**src/rtl/alu_arbiter_if.sv**
```systemverilog
// ============================================================================
// alu_arbiter_if : command/response channel between one requester and the
//                  shared-ALU arbiter.
// Revision: 1.0
// ============================================================================
`default_nettype none

interface alu_arbiter_if #(
  parameter int XLEN  = 32,
  parameter int TAG_W = 4
);
  logic             req_valid;
  logic             req_ready;
  logic [2:0]       req_funct3;
  logic [6:0]       req_funct7;
  logic [XLEN-1:0]  req_op1;
  logic [XLEN-1:0]  req_op2;
  logic [TAG_W-1:0] req_tag;

  logic             rsp_valid;
  logic             rsp_ready;
  logic [XLEN-1:0]  rsp_result;
  logic [TAG_W-1:0] rsp_tag;
  logic             rsp_illegal;

  modport master (
    output req_valid, req_funct3, req_funct7, req_op1, req_op2, req_tag, rsp_ready,
    input  req_ready, rsp_valid, rsp_result, rsp_tag, rsp_illegal
  );

  modport slave (
    input  req_valid, req_funct3, req_funct7, req_op1, req_op2, req_tag, rsp_ready,
    output req_ready, rsp_valid, rsp_result, rsp_tag, rsp_illegal
  );
endinterface

`default_nettype wire

```
**src/rtl/alu_arbiter.sv**
```systemverilog
// ============================================================================
// alu_arbiter : round-robin sharing of one combinational ALU between two
//               requesters, each with a single-entry registered response.
// Optional macro: ALU_ARB_ILLEGAL_CHK_EN (flag and zero illegal ops).
// Revision: 1.0
// ============================================================================
`default_nettype none

module alu_arbiter #(
  parameter int XLEN  = 32,
  parameter int TAG_W = 4
) (
  input  logic            clk,
  input  logic            rst_n,
  alu_arbiter_if.slave    req0_if,
  alu_arbiter_if.slave    req1_if,
  output logic [2:0]      alu_funct3_o,
  output logic [6:0]      alu_funct7_o,
  output logic [XLEN-1:0] alu_operand_1_o,
  output logic [XLEN-1:0] alu_operand_2_o,
  input  logic [XLEN-1:0] alu_result_i
);

  logic [1:0]       req_valid;
  logic [1:0]       rsp_ready;
  logic [1:0]       elig;
  logic [1:0]       grant;
  logic             rr_ptr_q;
  logic             rr_ptr_d;
  logic [TAG_W-1:0] cap_tag;
  logic [XLEN-1:0]  cap_result;
  logic             cap_illegal;

  logic [1:0]       rsp_valid_q;
  logic [1:0]       rsp_illegal_q;
  logic [XLEN-1:0]  rsp_result_q [2];
  logic [TAG_W-1:0] rsp_tag_q    [2];

  assign req_valid = {req1_if.req_valid, req0_if.req_valid};
  assign rsp_ready = {req1_if.rsp_ready, req0_if.rsp_ready};

  // A slot is free when empty or being drained this very cycle.
  assign elig = req_valid & (~rsp_valid_q | rsp_ready);

  always_comb begin
    grant = 2'b00;
    if (rst_n) begin
      if (&elig) begin
        grant = rr_ptr_q ? 2'b10 : 2'b01;
      end else begin
        grant = elig;
      end
    end
  end

  always_comb begin
    rr_ptr_d = rr_ptr_q;
    if (grant[0]) begin
      rr_ptr_d = 1'b1;
    end else if (grant[1]) begin
      rr_ptr_d = 1'b0;
    end
  end

  // Idle ALU sees ADD 0+0 so nothing undefined leaks downstream.
  always_comb begin
    alu_funct3_o    = 3'b000;
    alu_funct7_o    = 7'b0000000;
    alu_operand_1_o = '0;
    alu_operand_2_o = '0;
    cap_tag         = '0;
    if (grant[0]) begin
      alu_funct3_o    = req0_if.req_funct3;
      alu_funct7_o    = req0_if.req_funct7;
      alu_operand_1_o = req0_if.req_op1;
      alu_operand_2_o = req0_if.req_op2;
      cap_tag         = req0_if.req_tag;
    end else if (grant[1]) begin
      alu_funct3_o    = req1_if.req_funct3;
      alu_funct7_o    = req1_if.req_funct7;
      alu_operand_1_o = req1_if.req_op1;
      alu_operand_2_o = req1_if.req_op2;
      cap_tag         = req1_if.req_tag;
    end
  end

`ifdef ALU_ARB_ILLEGAL_CHK_EN
  function automatic logic is_illegal(input logic [6:0] f7, input logic [2:0] f3);
    logic legal;
    legal = (f7 == 7'b0000000) ||
            ((f7 == 7'b0100000) && ((f3 == 3'b000) || (f3 == 3'b101)));
    return !legal;
  endfunction

  assign cap_illegal = (|grant) && is_illegal(alu_funct7_o, alu_funct3_o);
  assign cap_result  = cap_illegal ? '0 : alu_result_i;
`else
  assign cap_illegal = 1'b0;
  assign cap_result  = alu_result_i;
`endif

  always_ff @(posedge clk or negedge rst_n) begin
    if (!rst_n) begin
      rr_ptr_q      <= 1'b0;
      rsp_valid_q   <= 2'b00;
      rsp_illegal_q <= 2'b00;
      for (int n = 0; n < 2; n++) begin
        rsp_result_q[n] <= '0;
        rsp_tag_q[n]    <= '0;
      end
    end else begin
      rr_ptr_q <= rr_ptr_d;
      for (int n = 0; n < 2; n++) begin
        if (grant[n]) begin
          rsp_valid_q[n]   <= 1'b1;
          rsp_result_q[n]  <= cap_result;
          rsp_tag_q[n]     <= cap_tag;
          rsp_illegal_q[n] <= cap_illegal;
        end else if (rsp_ready[n]) begin
          rsp_valid_q[n]   <= 1'b0;
        end
      end
    end
  end

  assign req0_if.req_ready   = grant[0];
  assign req1_if.req_ready   = grant[1];
  assign req0_if.rsp_valid   = rsp_valid_q[0];
  assign req1_if.rsp_valid   = rsp_valid_q[1];
  assign req0_if.rsp_result  = rsp_result_q[0];
  assign req1_if.rsp_result  = rsp_result_q[1];
  assign req0_if.rsp_tag     = rsp_tag_q[0];
  assign req1_if.rsp_tag     = rsp_tag_q[1];
  assign req0_if.rsp_illegal = rsp_illegal_q[0];
  assign req1_if.rsp_illegal = rsp_illegal_q[1];

endmodule

`default_nettype wire

```
**src/flat_wrapper.sv**
```systemverilog
// flat-port wrapper written by rule: the top's interface ports become plain ports
module alu_arbiter_flat 
#(
  parameter int XLEN  = 32,
  parameter int TAG_W = 4
)
  (clk, rst_n, alu_funct3_o, alu_funct7_o, alu_operand_1_o, alu_operand_2_o, alu_result_i, req0_if_req_valid, req0_if_req_funct3, req0_if_req_funct7, req0_if_req_op1, req0_if_req_op2, req0_if_req_tag, req0_if_rsp_ready, req0_if_req_ready, req0_if_rsp_valid, req0_if_rsp_result, req0_if_rsp_tag, req0_if_rsp_illegal, req1_if_req_valid, req1_if_req_funct3, req1_if_req_funct7, req1_if_req_op1, req1_if_req_op2, req1_if_req_tag, req1_if_rsp_ready, req1_if_req_ready, req1_if_rsp_valid, req1_if_rsp_result, req1_if_rsp_tag, req1_if_rsp_illegal);
  alu_arbiter_if #(.XLEN(XLEN), .TAG_W(TAG_W)) req0_if_i ();
  alu_arbiter_if #(.XLEN(XLEN), .TAG_W(TAG_W)) req1_if_i ();
  input  logic clk;
  input  logic rst_n;
  output logic [2:0] alu_funct3_o;
  output logic [6:0] alu_funct7_o;
  output logic [XLEN-1:0] alu_operand_1_o;
  output logic [XLEN-1:0] alu_operand_2_o;
  input  logic [XLEN-1:0] alu_result_i;
  input wire logic [$bits(req0_if_i.req_valid)-1:0] req0_if_req_valid;
  input wire logic [$bits(req0_if_i.req_funct3)-1:0] req0_if_req_funct3;
  input wire logic [$bits(req0_if_i.req_funct7)-1:0] req0_if_req_funct7;
  input wire logic [$bits(req0_if_i.req_op1)-1:0] req0_if_req_op1;
  input wire logic [$bits(req0_if_i.req_op2)-1:0] req0_if_req_op2;
  input wire logic [$bits(req0_if_i.req_tag)-1:0] req0_if_req_tag;
  input wire logic [$bits(req0_if_i.rsp_ready)-1:0] req0_if_rsp_ready;
  output wire logic [$bits(req0_if_i.req_ready)-1:0] req0_if_req_ready;
  output wire logic [$bits(req0_if_i.rsp_valid)-1:0] req0_if_rsp_valid;
  output wire logic [$bits(req0_if_i.rsp_result)-1:0] req0_if_rsp_result;
  output wire logic [$bits(req0_if_i.rsp_tag)-1:0] req0_if_rsp_tag;
  output wire logic [$bits(req0_if_i.rsp_illegal)-1:0] req0_if_rsp_illegal;
  input wire logic [$bits(req1_if_i.req_valid)-1:0] req1_if_req_valid;
  input wire logic [$bits(req1_if_i.req_funct3)-1:0] req1_if_req_funct3;
  input wire logic [$bits(req1_if_i.req_funct7)-1:0] req1_if_req_funct7;
  input wire logic [$bits(req1_if_i.req_op1)-1:0] req1_if_req_op1;
  input wire logic [$bits(req1_if_i.req_op2)-1:0] req1_if_req_op2;
  input wire logic [$bits(req1_if_i.req_tag)-1:0] req1_if_req_tag;
  input wire logic [$bits(req1_if_i.rsp_ready)-1:0] req1_if_rsp_ready;
  output wire logic [$bits(req1_if_i.req_ready)-1:0] req1_if_req_ready;
  output wire logic [$bits(req1_if_i.rsp_valid)-1:0] req1_if_rsp_valid;
  output wire logic [$bits(req1_if_i.rsp_result)-1:0] req1_if_rsp_result;
  output wire logic [$bits(req1_if_i.rsp_tag)-1:0] req1_if_rsp_tag;
  output wire logic [$bits(req1_if_i.rsp_illegal)-1:0] req1_if_rsp_illegal;
  assign req0_if_i.req_valid = req0_if_req_valid;
  assign req0_if_i.req_funct3 = req0_if_req_funct3;
  assign req0_if_i.req_funct7 = req0_if_req_funct7;
  assign req0_if_i.req_op1 = req0_if_req_op1;
  assign req0_if_i.req_op2 = req0_if_req_op2;
  assign req0_if_i.req_tag = req0_if_req_tag;
  assign req0_if_i.rsp_ready = req0_if_rsp_ready;
  assign req0_if_req_ready = req0_if_i.req_ready;
  assign req0_if_rsp_valid = req0_if_i.rsp_valid;
  assign req0_if_rsp_result = req0_if_i.rsp_result;
  assign req0_if_rsp_tag = req0_if_i.rsp_tag;
  assign req0_if_rsp_illegal = req0_if_i.rsp_illegal;
  assign req1_if_i.req_valid = req1_if_req_valid;
  assign req1_if_i.req_funct3 = req1_if_req_funct3;
  assign req1_if_i.req_funct7 = req1_if_req_funct7;
  assign req1_if_i.req_op1 = req1_if_req_op1;
  assign req1_if_i.req_op2 = req1_if_req_op2;
  assign req1_if_i.req_tag = req1_if_req_tag;
  assign req1_if_i.rsp_ready = req1_if_rsp_ready;
  assign req1_if_req_ready = req1_if_i.req_ready;
  assign req1_if_rsp_valid = req1_if_i.rsp_valid;
  assign req1_if_rsp_result = req1_if_i.rsp_result;
  assign req1_if_rsp_tag = req1_if_i.rsp_tag;
  assign req1_if_rsp_illegal = req1_if_i.rsp_illegal;
  alu_arbiter #(.XLEN(XLEN), .TAG_W(TAG_W)) u_core (.clk(clk), .rst_n(rst_n), .req0_if(req0_if_i), .req1_if(req1_if_i), .alu_funct3_o(alu_funct3_o), .alu_funct7_o(alu_funct7_o), .alu_operand_1_o(alu_operand_1_o), .alu_operand_2_o(alu_operand_2_o), .alu_result_i(alu_result_i));
endmodule
```
**config.mk**
```make
export PLATFORM = asap7
export DESIGN_NAME = alu_arbiter_flat
export DESIGN_NICKNAME = d
export VERILOG_FILES = /design/src/rtl/alu_arbiter_if.sv /design/src/rtl/alu_arbiter.sv /design/src/flat_wrapper.sv
export SDC_FILE = /design/constraint.sdc
export NUM_CORES = 1
export LEC_CHECK = 0
export BUFFER_PORTS_ARGS = -buffer_cell BUFx2_ASAP7_75t_R
export CORE_MARGIN = 2.5
export CORE_UTILIZATION = 48
export CORNER = WC
export DETAILED_ROUTE_END_ITERATION = 7
export PLACE_DENSITY = 0.85
export SLEW_MARGIN = 10
export SYNTH_ARGS = -nofsm -noshare
export SYNTH_HDL_FRONTEND = slang
export SYNTH_SLANG_ARGS = --single-unit
```
**constraint.sdc**
```tcl
# times in ps, capacitances in fF
create_clock -name clk -period 1290 [get_ports clk]
set_input_delay 193.5 -clock clk [delete_from_list [all_inputs] [get_ports clk]]
set_output_delay 193.5 -clock clk [all_outputs]
set_load 1 [all_outputs]
```
-- Word-level counts from Yosys, hierarchy flattened
Index checks and enable logic that the tools add are counted.
- register bits after elaboration: 75
- logic and storage cells: 32
- bits of input ports: 194
- bitwise gates (word level): 3
- reductions and logical operators: 4
- muxes and demuxes: 18
- operators with widths (cell ; number):
    two-way mux 32 bit ; 4
    two-way mux 7 bit ; 2
    two-way mux 1 bit ; 6
    two-way mux 2 bit ; 3
    two-way mux 3 bit ; 2
    nonzero test 2 bit ; 3
    two-way mux 4 bit ; 1
    AND 2 bit ; 1
    NOT 2 bit ; 1
    OR 2 bit ; 1
    AND reduction 2 bit ; 1

-- Depth between registers and ports, before layout
Gate-level depths: netlist of run 1.
- depth in word-level cells: 8
- depth in mapped cells: 8
- mapped depth without buffers: 4

-- Worst setup path after synthesis of run 1
No wires, ideal clock.
- kind: input to output
- start: input rst_n
- end: output alu_operand_1_o[13]
- arrival: 455.5 ps
- path buffers: 4
- stages: 8
- path slack: 641.0 ps
- required time: 1096.5 ps
- cell sequence: OA211x2 -> BUFx6f -> OAI21x1 -> INVx2 -> BUFx6f -> BUFx6f -> AO32x1 -> BUFx3
- cells in the longest elaborated chain, start to end: 3
- RTL lines (item ; RTL line ; source):
    start: declaration ; flat_wrapper.sv:11 ; input logic rst_n;
    two-way mux 2 bit * ; alu_arbiter.sv:47 ; if (rst_n) begin
    two-way mux 32 bit ; alu_arbiter.sv:78 ; end else if (grant[1]) begin
    two-way mux 32 bit * ; alu_arbiter.sv:72 ; if (grant[0]) begin
    end: declaration ; flat_wrapper.sv:14 ; output logic [XLEN-1:0] alu_operand_1_o;
Mark *: on every way between the ends. The rest lies on a longest branch, timed or not.

-- Worst setup path in the final report of run 1
- start: input rst_n
- end: output alu_operand_1_o[10]
The elaborated chain is that of the path after synthesis.

==> flow_summary.toml, run 1 <==
[run_status]
status = "finished clean"

[finish]
final_net_count = 1016
fillers = 734
n_antenna_cell = 0
fin_area_um2 = 90.0
final_cell_count_no_fill = 913
drive_gt1_share_pct = 53.9
syn_to_final_growth_pct = 33.3

[power]
total_power_w = 0.000180
cellPowerDensity_nw_per_um2 = 2000
clockPowerShare_pct = 18.9
intPower_w = 0.000117
p_sw_share_pct = 34.4
seq_power_share_pct = 38.5
p_sw_w = 0.0000617
leakage_nw = 932
power_frac_comb_pct = 42.6
ir_worst_vdd_mv = 0.780

[hold_path]
hold_class = "reg -> reg"

[grt]
grt_pass1_wl_um = 3840
grtUsageTotal_pct = 11.2
grt-ovfl-total = 0
grt_max_degree = 75
grt_pass1_vias = 6038

[placed_design]
io_buffers = 343
routabilityCongestion = 0.760
placed_area_um2 = 87.9
dp_hpwl_um = 2320
dp_cells = 895

[sta]
finalCritPeriodShare_pct = 77.9
hold_viol = 0
skew_ps = 5.39
slew_violations = 0
worst_pin_slew_ps = 257
tns_ps = 0
period_needed_ps = 1005
rsz0062_at_grt = "false"
final-setup-viol-count = 0
fmax_mhz = 995
maxSlewHeadroom_pct = 19.8

[critical_path]
critPathKind = "in -> out"
path_max_fanout = 40
cp-start-kind = "input pin"
required_ps = 1097
cp_data_arrival_time_ps = 812
cp-end-kind = "output pin"

[clock_tree]
cts-buffers-inserted = 9
root_buffer = "BUFx4"
cts_buffer_depth = 2
cts_tree = "done"
clk_latency_ps = 92
numClockSinks = 75
ctsResizeCount = 0
cts.reportedPaths.clkPinSlew_ps = 35
postCtsSetupBuffers = 0
htreeDepth = 3
hold_buffers = 0

[yosys]
synth.distinct_cells = 18
synth_cells = 515
synth_seq_cells = 75
synth_area_um2 = 67.5
ys_warn_count = 1
yosysSeqAreaShare_pct = 42.1
syn-mean-instance-area_um2 = 0.131

[floorplan]
die_y_um = 16.9
num_rows = 43
die_area_um2 = 284
die_w_um = 16.9
fp.coreArea_um2 = 137
io_pins = 346
start_util_pct = 49.4

[drt]
drcViolationCount = 0
antenna_left = 0
routed_via_density = 7.48
dr.pass1.iters = 4
drt-initial-drc-count = 237
wl_per_cell_um = 3.09
postRouteWirelength_um = 2820
vias = 6832

[run]
drv_cap = 0
-- layout by cell type (no fill, tap or decap), drive strengths merged --
cell type / instances
AO21: 37
AO32: 74
BUF: 364
DFFASRHQN: 75
INV: 82
NAND2: 1
NOR2: 1
NOR3: 1
OA21: 37
OA211: 38
OAI21: 4
OR4: 36
TIEHI: 75
TIELO: 2
-- routing by layer --
layer  wire, um  part of all wire [%]  track usage [%]  vias to the layer above
M1            -                     -                -                     2323
M2          742                    26             18.6                     3458
M3         1150                    41             19.8                      825
M4          603                    21             10.2                      224
M5          328                    12             7.38                        2
M6            0                     0                0                        0
M7            0                     0                0                        -
-- layout make-up --
class                   count  area [um^2]  area share [%]
clock buffers              11         1.17            1.30
clock inverters             5        0.452           0.502
inverters                  77         3.40            3.78
multi-input cells         229         24.6            27.3
flip-flops and latches     75         28.4            31.6
well taps                  86         2.51            2.79
tie cells                  77         3.37            3.74
repair buffers            353         26.1            29.0
-- final timing paths --
kind                                        from  slack, ps                       endpoint  depth (start not counted)
min in group asynchronous                  rst_n        116  u_core.req1_if.rsp_result[16]                          1
min                        u_core.rsp_valid_q[0]        100          u_core.rsp_valid_q[0]                          1
max in group asynchronous                  rst_n        946   u_core.req1_if.rsp_result[4]                          2
max                                        rst_n        285            alu_operand_1_o[10]                          8
min reg2reg                u_core.rsp_valid_q[0]        100          u_core.rsp_valid_q[0]                          1
max reg2reg                      u_core.rr_ptr_q        608  u_core.req1_if.rsp_result[27]                          5
-- critical path: stages --
cell,delay (ps)
BUFx3,70
INVx2,145
NOR2x1,112
BUFx2,71
BUFx12,54
BUFx12,50
AO32x1,54
BUFx2,35
-- sequential cells by signal, indices dropped and copies added, names as in the netlist --
signal,flops
u_core.req1_if.rsp_result,32
u_core.req1_if.rsp_tag,4
u_core.req0_if.rsp_result,32
u_core.rr_ptr_q,1
u_core.req0_if.rsp_tag,4
u_core.rsp_valid_q,2
-- synth_stat cells, drive strengths merged --
library cell  number  area share [%]
AO21              37             4.8
AO32              74              13
BUF              132              16
DFFASRHQN         75              42
INV               77             5.0
NAND2              1            0.13
NOR2               1            0.13
NOR3               1            0.24
OA21              37             5.6
OA211             38             6.6
OAI21              4            0.69
OR4               36             5.4
TIEHI              1           0.065
TIELO              1           0.065
-- metrics by stage --
step           hold slack, ps  setup WS, ps  util, %
2_1_floorplan            91.2           641        -
5_1_grt                   102           266     65.8
6_report                 99.6           285     65.8
4_1_cts                  99.1           301     65.5
3_5_place_dp             99.6           302     64.3
3_3_place_gp             94.6           318     64.3
-- cell families (layout without fill, tap and decap cells) --
logic type / Yosys count / in the layout / synth area share, %
other: 2 / 77 / 0.130
AOI/OAI and AO/OA: 190 / 190 / 30.4
and+or+nand+nor: 39 / 39 / 5.94
buffers and inverters: 209 / 446 / 21.3
DFF: 75 / 75 / 42.1
-- power groups by stage --
stage,registers [W],logic [W],clock network (W)
after global placement,0.0000704,0.0000749,0
after detailed placement,0.0000705,0.0000760,0
final,0.0000692,0.0000765,0.0000340
after floorplan,0.0000699,0.0000492,0
after CTS,0.0000692,0.0000764,0.0000341
after global routing,0.0000697,0.0000803,0.0000360
Power figures use the tool's default switching activity.
==> inputs of run 2 (changes only) <==
--- a/config.mk
+++ b/config.mk
@@ -7,10 +7,10 @@
 export LEC_CHECK = 0
 export BUFFER_PORTS_ARGS = -buffer_cell BUFx2_ASAP7_75t_R
 export CORE_MARGIN = 2.5
-export CORE_UTILIZATION = 48
+export CORE_UTILIZATION = 45
 export CORNER = WC
 export DETAILED_ROUTE_END_ITERATION = 7
-export PLACE_DENSITY = 0.85
+export PLACE_DENSITY = 0.8
 export SLEW_MARGIN = 10
 export SYNTH_ARGS = -nofsm -noshare
 export SYNTH_HDL_FRONTEND = slang
==> constraint.sdc (replaced) <==
# times in ps, capacitances in fF
create_clock -name clk -period 985 [get_ports clk]
set_input_delay 147.75 -clock clk [delete_from_list [all_inputs] [get_ports clk]]
set_output_delay 147.75 -clock clk [all_outputs]
set_load 1 [all_outputs]
==> run 2 against run 1 <==
Net effect: largest power group unchanged; global-route usage decreased by 0.46 points; sequential share of layout area shrank 0.061 points; via count shrank 1.3%; clock power rose by 29%; hold slack lost 26 ps; critical endpoint is now alu_operand_2_o[18]; utilization down 3.7 points; wire length is 1.0% lower; sequential cell count stayed put; die area up 4.7%; clock-buffer cell count shrank 1.
==> flow_summary.toml, run 2 (synthesis gave the netlist of run 1 again) <==
[finish]
final_common_cell = "BUFx2"
syn_to_final_growth_pct = 33.6
final_net_count = 1015
drive_gt1_share_pct = 53.9
final_cell_count_no_fill = 914
mostFrequentLayoutCells = "BUFx2, INVx1, DFFASRHQNx1, TIEHIx1, AO32x1"
n_antenna_cell = 0

[power]
total_power_w = 0.000233
clockPowerShare_pct = 18.8
p_sw_w = 0.0000816
intPower_w = 0.000151
p_sw_share_pct = 35.0
leakage_nw = 921
cellPowerDensity_nw_per_um2 = 2590
ir_worst_vdd_mv = 0.832
power_frac_comb_pct = 42.5
seq_power_share_pct = 38.7

[placed_design]
routabilityCongestion = 0.640
dp_cells = 898
io_buffers = 343
dp_hpwl_um = 2290

[sta]
hold_viol = 0
maxSlewHeadroom_pct = 22.7
final-setup-viol-count = 0
tns_ps = 0
slew_violations = 0
worst_pin_slew_ps = 247
finalCritPeriodShare_pct = 83.0
rsz0062_at_grt = "false"
fmax_mhz = 1220
period_needed_ps = 818
hold_ws_ps = 73.2
skew_ps = 6.42

[drt]
wl_m4_um = 586
m2_length_um = 768
dr.pass1.iters = 4
routed_via_density = 7.38
postRouteWirelength_um = 2790
antenna_left = 0
wl_m3_um = 1150
vias = 6741
drt-initial-drc-count = 212
wl_per_cell_um = 3.05
drcViolationCount = 0

[grt]
grt-ovfl-total = 0
grtUsageTotal_pct = 10.7
grt_pass1_wl_um = 3910
grt_pass1_vias = 6013
grt_max_degree = 76

[clock_tree]
htreeDepth = 3
cts_tree = "done"
cts_buffer_depth = 2
hold_buffers = 0
root_buffer = "BUFx4"
clk_latency_ps = 92
postCtsSetupBuffers = 0
ctsResizeCount = 0
cts-buffers-inserted = 9
numClockSinks = 75
cts.reportedPaths.clkPinSlew_ps = 34

[hold_path]
hold_class = "in -> reg"

[critical_path]
cp-start-kind = "flop"
cp-end-kind = "output pin"
path_max_fanout = 50
critPathKind = "reg -> out"
cp_data_arrival_time_ps = 670
required_ps = 837

[floorplan]
start_util_pct = 46.5
fp.coreArea_um2 = 145
die_y_um = 17.2
io_pins = 346
num_rows = 44
die_area_um2 = 297
die_w_um = 17.2

[run_status]
status = "finished clean"

[run]
drv_cap = 0
[run 2: changes by cell type in the layout (fill, tap and decap cells not counted), sizes merged]
cell and change:
INV -1, BUF -2, CKINVDC +2
[run 2: area by class of cell]
type / instances / area, um^2
inverter: 77 / 3.40
tie: 77 / 3.37
clock buffer: 10 / 0.991
fill: 753 / 54.8
multi-input combinational: 229 / 24.6
clock inverter: 6 / 0.991
sequential: 75 / 28.4
timing repair buffer: 352 / 25.9
tap: 88 / 2.57
[run 2: stage by stage]
step / worst slack (ps) / utilization (%) / area [um^2]
finish: 167 / 62.2 / 90.1
floorplan: 427 / - / 70.8
global placement: 227 / 60.8 / 88.2
global route: 144 / 62.2 / 90.1
CTS: 180 / 62.2 / 90.1
detailed placement: 223 / 60.8 / 88.2
[run 2: worst max-delay path: stages, from the launching register on]
cell and delay, ps:
DFFASRHQNx1 113, OA211x2 123, OAI21x1 51, INVx2 68
BUFx3 100, AO32x1 70, BUFx2 34
[run 2: worst paths after layout]
kind                                       startpoint                            end  slack, ps  cells after the start
worst max-delay path            u_core.rsp_valid_q[0]            alu_operand_2_o[18]        167                      6
worst min-delay path                req0_if_rsp_ready          u_core.rsp_valid_q[0]         73                      2
worst max register to register  u_core.rsp_valid_q[0]  u_core.req0_if.rsp_result[30]        479                      4
worst min register to register  u_core.rsp_valid_q[0]          u_core.rsp_valid_q[0]        101                      1
max in group asynchronous                       rst_n   u_core.req1_if.rsp_result[0]        826                      2
min in group asynchronous                       rst_n   u_core.req1_if.rsp_result[9]        106                      2
[run 2: layer usage]
metal,global-route usage (%),part of all wire (%),vias to the layer above
M1,-,-,2321
M2,18.5,28,3430
M3,19.2,41,782
M4,9.36,21,202
M5,6.31,10,6
M6,0,0,0
M7,0,0,-
[run 2: power groups by stage]
stage	clock network [W]	registers [W]	logic (W)
CTS	0.0000442	0.0000905	0.0000999
global route	0.0000466	0.0000913	0.000105
global placement	0	0.0000920	0.0000984
floorplan	0	0.0000915	0.0000642
finish	0.0000438	0.0000904	0.0000992
detailed placement	0	0.0000923	0.0000993
